<file path="src/rtl/cpu_datapath_pkg.sv">
// Shared constants for the single-bus datapath: bus width and the encoder select codes.
package cpu_datapath_pkg;
  localparam int WIDTH = 32;

  localparam logic [4:0] SEL_R0     = 5'd0;
  localparam logic [4:0] SEL_HI     = 5'd16;
  localparam logic [4:0] SEL_LO     = 5'd17;
  localparam logic [4:0] SEL_ZHI    = 5'd18;
  localparam logic [4:0] SEL_ZLO    = 5'd19;
  localparam logic [4:0] SEL_PC     = 5'd20;
  localparam logic [4:0] SEL_MDR    = 5'd21;
  localparam logic [4:0] SEL_INPORT = 5'd22;
  localparam logic [4:0] SEL_Y      = 5'd23;
  localparam logic [4:0] SEL_NONE   = 5'd31;
endpackage

</file>
<file path="src/rtl/cpu_datapath_reg32.sv">
// Generic bus register: synchronous active-low clear, load on en, otherwise hold.
module reg32
  import cpu_datapath_pkg::*;
(
  input  logic             Clock,
  input  logic             Resetn,
  input  logic             en,
  input  logic [WIDTH-1:0] d,
  output logic [WIDTH-1:0] q
);
  always_ff @(posedge Clock) begin
    if (!Resetn)  q <= '0;
    else if (en)  q <= d;
  end
endmodule

</file>
<file path="src/rtl/cpu_datapath.sv">
// Single-bus CPU datapath: register file plus special registers around one combinational bus mux.
// Bus, encoder and ALU are zero-latency; every register captures on the next rising Clock.
module cpu_datapath
  import cpu_datapath_pkg::*;
(
  input  logic             Clock,
  input  logic             Resetn,
  input  logic             R0in, R1in, R2in, R3in, R4in, R5in, R6in, R7in,
  input  logic             R8in, R9in, R10in, R11in, R12in, R13in, R14in, R15in,
  input  logic             HIin, LOin, PCin, MDRin, INPORTin, Zin, Yin, MARin, IRin,
  input  logic             AND,
  input  logic             R0out, R1out, R2out, R3out, R4out, R5out, R6out, R7out,
  input  logic             R8out, R9out, R10out, R11out, R12out, R13out, R14out, R15out,
  input  logic             HIout, LOout, ZHIout, ZLOout, Zout, PCout, MDRout, INPORTout, Yout,
  input  logic             Read,
  input  logic             IncPC,
  input  logic [WIDTH-1:0] Mdatain,
  output logic [WIDTH-1:0] busMuxOut,
  output logic [4:0]       encoderOut,
  output logic [WIDTH-1:0] BusMuxInR0, BusMuxInR1, BusMuxInR2, BusMuxInR3,
  output logic [WIDTH-1:0] BusMuxInR4, BusMuxInR5, BusMuxInR6, BusMuxInR7,
  output logic [WIDTH-1:0] BusMuxInR8, BusMuxInR9, BusMuxInR10, BusMuxInR11,
  output logic [WIDTH-1:0] BusMuxInR12, BusMuxInR13, BusMuxInR14, BusMuxInR15,
  output logic [WIDTH-1:0] BusMuxInHI, BusMuxInLO, BusMuxInZhi, BusMuxInZlo,
  output logic [WIDTH-1:0] BusMuxInPC, BusMuxInMDR, BusMuxInInport, BusMuxInY
);
  logic [15:0]      rin, rout;
  logic [23:0]      out_vec;
  logic [4:0]       sel;
  logic [WIDTH-1:0] bus, alu, mdr_d;
  logic [WIDTH-1:0] r_q [16];
  logic [WIDTH-1:0] src [32];
  logic [WIDTH-1:0] hi_q, lo_q, zhi_q, zlo_q, pc_q, mdr_q, inport_q, y_q, mar_q, ir_q;
  logic             unused_internal;

  assign rin  = {R15in, R14in, R13in, R12in, R11in, R10in, R9in, R8in,
                 R7in, R6in, R5in, R4in, R3in, R2in, R1in, R0in};
  assign rout = {R15out, R14out, R13out, R12out, R11out, R10out, R9out, R8out,
                 R7out, R6out, R5out, R4out, R3out, R2out, R1out, R0out};
  assign out_vec = {Yout, INPORTout, MDRout, PCout, ZLOout | Zout, ZHIout, LOout, HIout, rout};

  // Ascending scan so the highest asserted code overrides lower ones.
  always_comb begin
    sel = SEL_NONE;
    for (int i = 0; i < 24; i++) begin
      if (out_vec[i]) sel = 5'(i);
    end
  end

  always_comb begin
    for (int i = 0; i < 32; i++) src[i] = '0;
    for (int i = 0; i < 16; i++) src[i] = r_q[i];
    src[SEL_HI]     = hi_q;
    src[SEL_LO]     = lo_q;
    src[SEL_ZHI]    = zhi_q;
    src[SEL_ZLO]    = zlo_q;
    src[SEL_PC]     = pc_q;
    src[SEL_MDR]    = mdr_q;
    src[SEL_INPORT] = inport_q;
    src[SEL_Y]      = y_q;
    bus             = src[sel];
  end

  always_comb begin
    alu = bus;
    if (IncPC)    alu = bus + WIDTH'(1);
    else if (AND) alu = y_q & bus;
  end

  assign mdr_d = Read ? Mdatain : bus;

  for (genvar g = 0; g < 16; g++) begin : g_rf
    reg32 u_r (.Clock(Clock), .Resetn(Resetn), .en(rin[g]), .d(bus), .q(r_q[g]));
  end

  reg32 u_hi     (.Clock(Clock), .Resetn(Resetn), .en(HIin),     .d(bus),   .q(hi_q));
  reg32 u_lo     (.Clock(Clock), .Resetn(Resetn), .en(LOin),     .d(bus),   .q(lo_q));
  reg32 u_zhi    (.Clock(Clock), .Resetn(Resetn), .en(Zin),      .d('0),    .q(zhi_q));
  reg32 u_zlo    (.Clock(Clock), .Resetn(Resetn), .en(Zin),      .d(alu),   .q(zlo_q));
  reg32 u_pc     (.Clock(Clock), .Resetn(Resetn), .en(PCin),     .d(bus),   .q(pc_q));
  reg32 u_mdr    (.Clock(Clock), .Resetn(Resetn), .en(MDRin),    .d(mdr_d), .q(mdr_q));
  reg32 u_inport (.Clock(Clock), .Resetn(Resetn), .en(INPORTin), .d(bus),   .q(inport_q));
  reg32 u_y      (.Clock(Clock), .Resetn(Resetn), .en(Yin),      .d(bus),   .q(y_q));
  reg32 u_mar    (.Clock(Clock), .Resetn(Resetn), .en(MARin),    .d(bus),   .q(mar_q));
  reg32 u_ir     (.Clock(Clock), .Resetn(Resetn), .en(IRin),     .d(bus),   .q(ir_q));

  // MAR and IR feed the memory/control side, which lives outside this block.
  assign unused_internal = ^{mar_q, ir_q};

  assign busMuxOut  = bus;
  assign encoderOut = sel;
  assign BusMuxInR0  = r_q[0];  assign BusMuxInR1  = r_q[1];
  assign BusMuxInR2  = r_q[2];  assign BusMuxInR3  = r_q[3];
  assign BusMuxInR4  = r_q[4];  assign BusMuxInR5  = r_q[5];
  assign BusMuxInR6  = r_q[6];  assign BusMuxInR7  = r_q[7];
  assign BusMuxInR8  = r_q[8];  assign BusMuxInR9  = r_q[9];
  assign BusMuxInR10 = r_q[10]; assign BusMuxInR11 = r_q[11];
  assign BusMuxInR12 = r_q[12]; assign BusMuxInR13 = r_q[13];
  assign BusMuxInR14 = r_q[14]; assign BusMuxInR15 = r_q[15];
  assign BusMuxInHI     = hi_q;
  assign BusMuxInLO     = lo_q;
  assign BusMuxInZhi    = zhi_q;
  assign BusMuxInZlo    = zlo_q;
  assign BusMuxInPC     = pc_q;
  assign BusMuxInMDR    = mdr_q;
  assign BusMuxInInport = inport_q;
  assign BusMuxInY      = y_q;
endmodule

</file>
<file path="config.mk">
export PLATFORM = asap7
export DESIGN_NAME = cpu_datapath
export DESIGN_NICKNAME = d
export VERILOG_FILES = /design/src/rtl/cpu_datapath_pkg.sv /design/src/rtl/cpu_datapath_reg32.sv /design/src/rtl/cpu_datapath.sv
export SDC_FILE = /design/constraint.sdc
export NUM_CORES = 2
export LEC_CHECK = 0
export BUFFER_PORTS_ARGS = -buffer_cell BUFx4_ASAP7_75t_R
export CORE_UTILIZATION = 41
export CORNER = TC
export CTS_CLUSTER_DIAMETER = 40
export DETAILED_ROUTE_END_ITERATION = 7
export GPL_TIMING_DRIVEN = 0
export PLACE_DENSITY = 0.71
export SYNTH_ARGS = -nofsm -noshare
export SYNTH_HDL_FRONTEND = slang
export SYNTH_HIERARCHICAL = 1
export SYNTH_MINIMUM_KEEP_SIZE = 0
export SYNTH_SLANG_ARGS = --single-unit
</file>
<file path="constraint.sdc">
# times in ps, capacitances in fF
create_clock -name Clock -period 920 [get_ports Clock]
set_input_delay 92 -clock Clock [delete_from_list [all_inputs] [get_ports Clock]]
set_output_delay 92 -clock Clock [all_outputs]
set_load 1 [all_outputs]
</file>
==> impl_metrics.tcl <==
set metrics [dict create \
    setup_violations 0 \
    power.leakage_nw 945.3 \
    coreArea_mm2 0.001731 \
    syn_area_per_cell_um2 0.1211 \
    clkSlewWorstSetupHoldPaths_ps 19 \
    worstPathMaxFanout 25 \
    final.setup.tns_ps 0 \
    fin_skew_ps 13.18 \
    finalHoldViolCount 0 \
    dp.cells 7174 \
    clockBufferDepth 3 \
    cp.arrival_ps 803 \
    drc 0 \
    holdBufCountCts 0 \
    nets 6925 \
    viasPerCell 8.513 \
    gp_congestion 0.6687 \
    nFillCells 8864 \
    dr.max_layer_used "M7" \
    die_h_um 43.70 \
    required_ps 828 \
    layout-drive-gt1-share_pct 53.11 \
    cts_tree "done" \
    period_minus_slack_ps 895.4 \
    rows 154 \
    ant_nets 0 \
    clock-sinks 768 \
    avgRoutedWirePerCell_um 4.490 \
    dr_wl_m3_um 14330 \
    hold_path.class "in2reg" \
    max_freq_ghz 1.117 \
    fin_cells 7256 \
    worstSetupStartpointType "primary input" \
    synthArstFlopShare_pct 0 \
    path_class "in2out" \
    synthCells 5887 \
    diodes 0 \
    maxCapViolCount 0 \
    postCtsSetupRepairBufs 0 \
    run_status "finished, final reports clean" \
    synth_flop_cell "DFFHQNx1" \
    grt_pass1_vias 51820 \
    cts-root-buf "BUFx8" \
    first_iter_violations 1363 \
    cts_made_buffers 46 \
    synth_area_leader_cell "DFFHQNx1" \
    dpl.hpwl_um 25690 \
    rsz0062_at_grt "no" \
    dp_slack_ps 16.06 \
    grt_max_degree 49 \
    synth.yosys.seq_area_share_pct 31.42 \
    yosysWarnings 56 \
    netlist_area_um2 712.8 \
    wl_um 32580 \
    htree_levels 2 \
    drt-m2-wl_um 10330 \
    portBuffers 864 \
    powerDensity_mw_per_mm2 3002 \
    finalCritPeriodShare_pct 97.32 \
    die_w_um 43.70 \
    tightest_slew_ps 305.7 \
    overflow 0 \
    utilization_pct 48.19 \
    maxSlewHeadroom_pct 4.468 \
    ys_top_cells_by_area "DFFHQNx1, OA21x2, NOR2x1, AND2x2, INVx1" \
    synth_top_area_share_pct 31.42 \
    worst_slack_ps 24.62 \
    vdd_drop_max_mv 1.675 \
    clk_latency_ps 112 \
    wl_m4_um 5872 \
    grt_usage_pct 19.49 \
    cts_resized 0 \
    dr.pass1.iters 6 \
    endpoint_kind "output pin" \
    grt_pass1_wl_um 41730 \
    ios 892 \
    drv_slew 0 \
    initial_core_util_pct 41.18 \
    num_vias 61770 \
    die-area_mm2 0.001909 \
    ys_ff_latch 768 \
    power_mw 2.504 \
    syn2layout_area_growth_pct 17.04 \
    yosysUniqueCellTypes 45 \
]
[report_power, final]
group	switching, mW	leakage [nW]	internal (mW)	total (mW)
logic	0.343	748	0.294	0.638
registers	0.0302	170	1.05	1.08
clock network	0.395	27.7	0.388	0.783
total	0.768	945	1.74	2.50
[worst max-delay path, cell delays in order]
cell	delay, ps
BUFx3	25
INVx1	61
AND3x1	85
AND2x2	40
BUFx3	32
BUFx3	40
BUFx2	61
BUFx2	58
OR4x1	26
AND3x1	37
NOR3x1	31
INVx1	103
BUFx4	64
[path summary, 6_finish.rpt]
| check | from | end | slack, ps | depth (start not counted) |
|---|---|---|---|---|
| worst min-delay path | R3in | g_rf[3].u_r/q[0] | 26 | 3 |
| worst max register to register | g_rf[10].u_r/q[7] | u_zlo/q[23] | 316 | 14 |
| worst max-delay path | Yout | busMuxOut[29] | 25 | 13 |
| worst min register to register | g_rf[4].u_r/q[16] | g_rf[4].u_r/q[16] | 72 | 2 |
[cells in the mapped netlist (all sizes together), types with 2 or more instances]
cell	n
AND2	848
AND3	120
AND4	39
AND5	7
AO21	145
AO211	53
AO22	5
AO221	24
AO33	7
AOI21	25
AOI211	132
AOI22	4
AOI221	12
BUF	481
DFFHQN	768
INV	864
NAND2	77
NAND3	9
NOR2	782
NOR3	6
OA21	901
OA211	291
OA22	3
OA221	5
OA33	18
OAI21	45
OAI22	2
OR2	70
OR3	88
OR4	49
OR5	5
[sequential cells by signal, summed over array words and instances, names as in the netlist]
signal and flops:
u_hi/q 32, u_lo/q 32, u_zhi/q 32, u_mdr/q 32
u_zlo/q 32, u_y/q 32, u_pc/q 32, g_rf.u_r/q 512
u_inport/q 32
[stage by stage]
| stage | instance area, um^2 | hold slack [ps] |
|---|---|---|
| CTS | 833.9 | 20.09 |
| finish | 834.3 | 25.53 |
| global placement | 813.6 | 71.65 |
| floorplan | 714.2 | 70.32 |
| detailed placement | 815.3 | 71.62 |
| global route | 834.3 | 21.41 |
[area by class of cell]
cell class | instances | area, um^2 | share of cell area (%)
multi-input cells | 3773 | 392.0 | 46.98
inverters | 864 | 38.04 | 4.560
repair buffers | 872 | 90.19 | 10.81
flip-flops and latches | 768 | 223.9 | 26.84
well taps | 386 | 11.26 | 1.349
clock inverters | 15 | 1.895 | 0.2272
tie cells | 32 | 1.400 | 0.1678
plain buffers | 481 | 58.82 | 7.050
clock buffers | 65 | 16.75 | 2.008
[routing by layer]
layer  global-route usage (%)  up-vias
M3                      36.90     6414
M2                      39.72    33230
M5                      7.003       46
M7                     0.1938        -
M4                      12.33     1107
M1                          -    20970
M6                     0.2639       10
[cell usage in the layout, fill, tap and decap left out, types with 39 or more instances in the layout]
cell type  count
AND2x2       678
AND2x4       170
BUFx16f       42
AND4x1        39
AND3x1       120
OAI21x1       45
BUFx4        864
AO211x2       53
OA21x2       901
NAND2x1       77
OR2x2         69
OA211x2      291
NOR2x1       782
BUFx2        209
BUFx12f       63
BUFx6f       141
DFFHQNx1     768
BUFx3         58
AOI211x1     132
OR4x1         49
INVx1        852
OR3x1         88
AO21x1       141
[logic make-up (layout without fill, tap and decap cells)]
group / count (synthesis) / count (layout) / synth area share, %
simple gates: 2100 / 2100 / 27.61
buf+inv: 1345 / 2297 / 13.59
xor+xnor: 1 / 1 / 0.02250
other cells: 1 / 32 / 0.006136
flops: 768 / 768 / 31.42
compound gates: 1672 / 1672 / 27.36
Power figures use the tool's default switching activity.
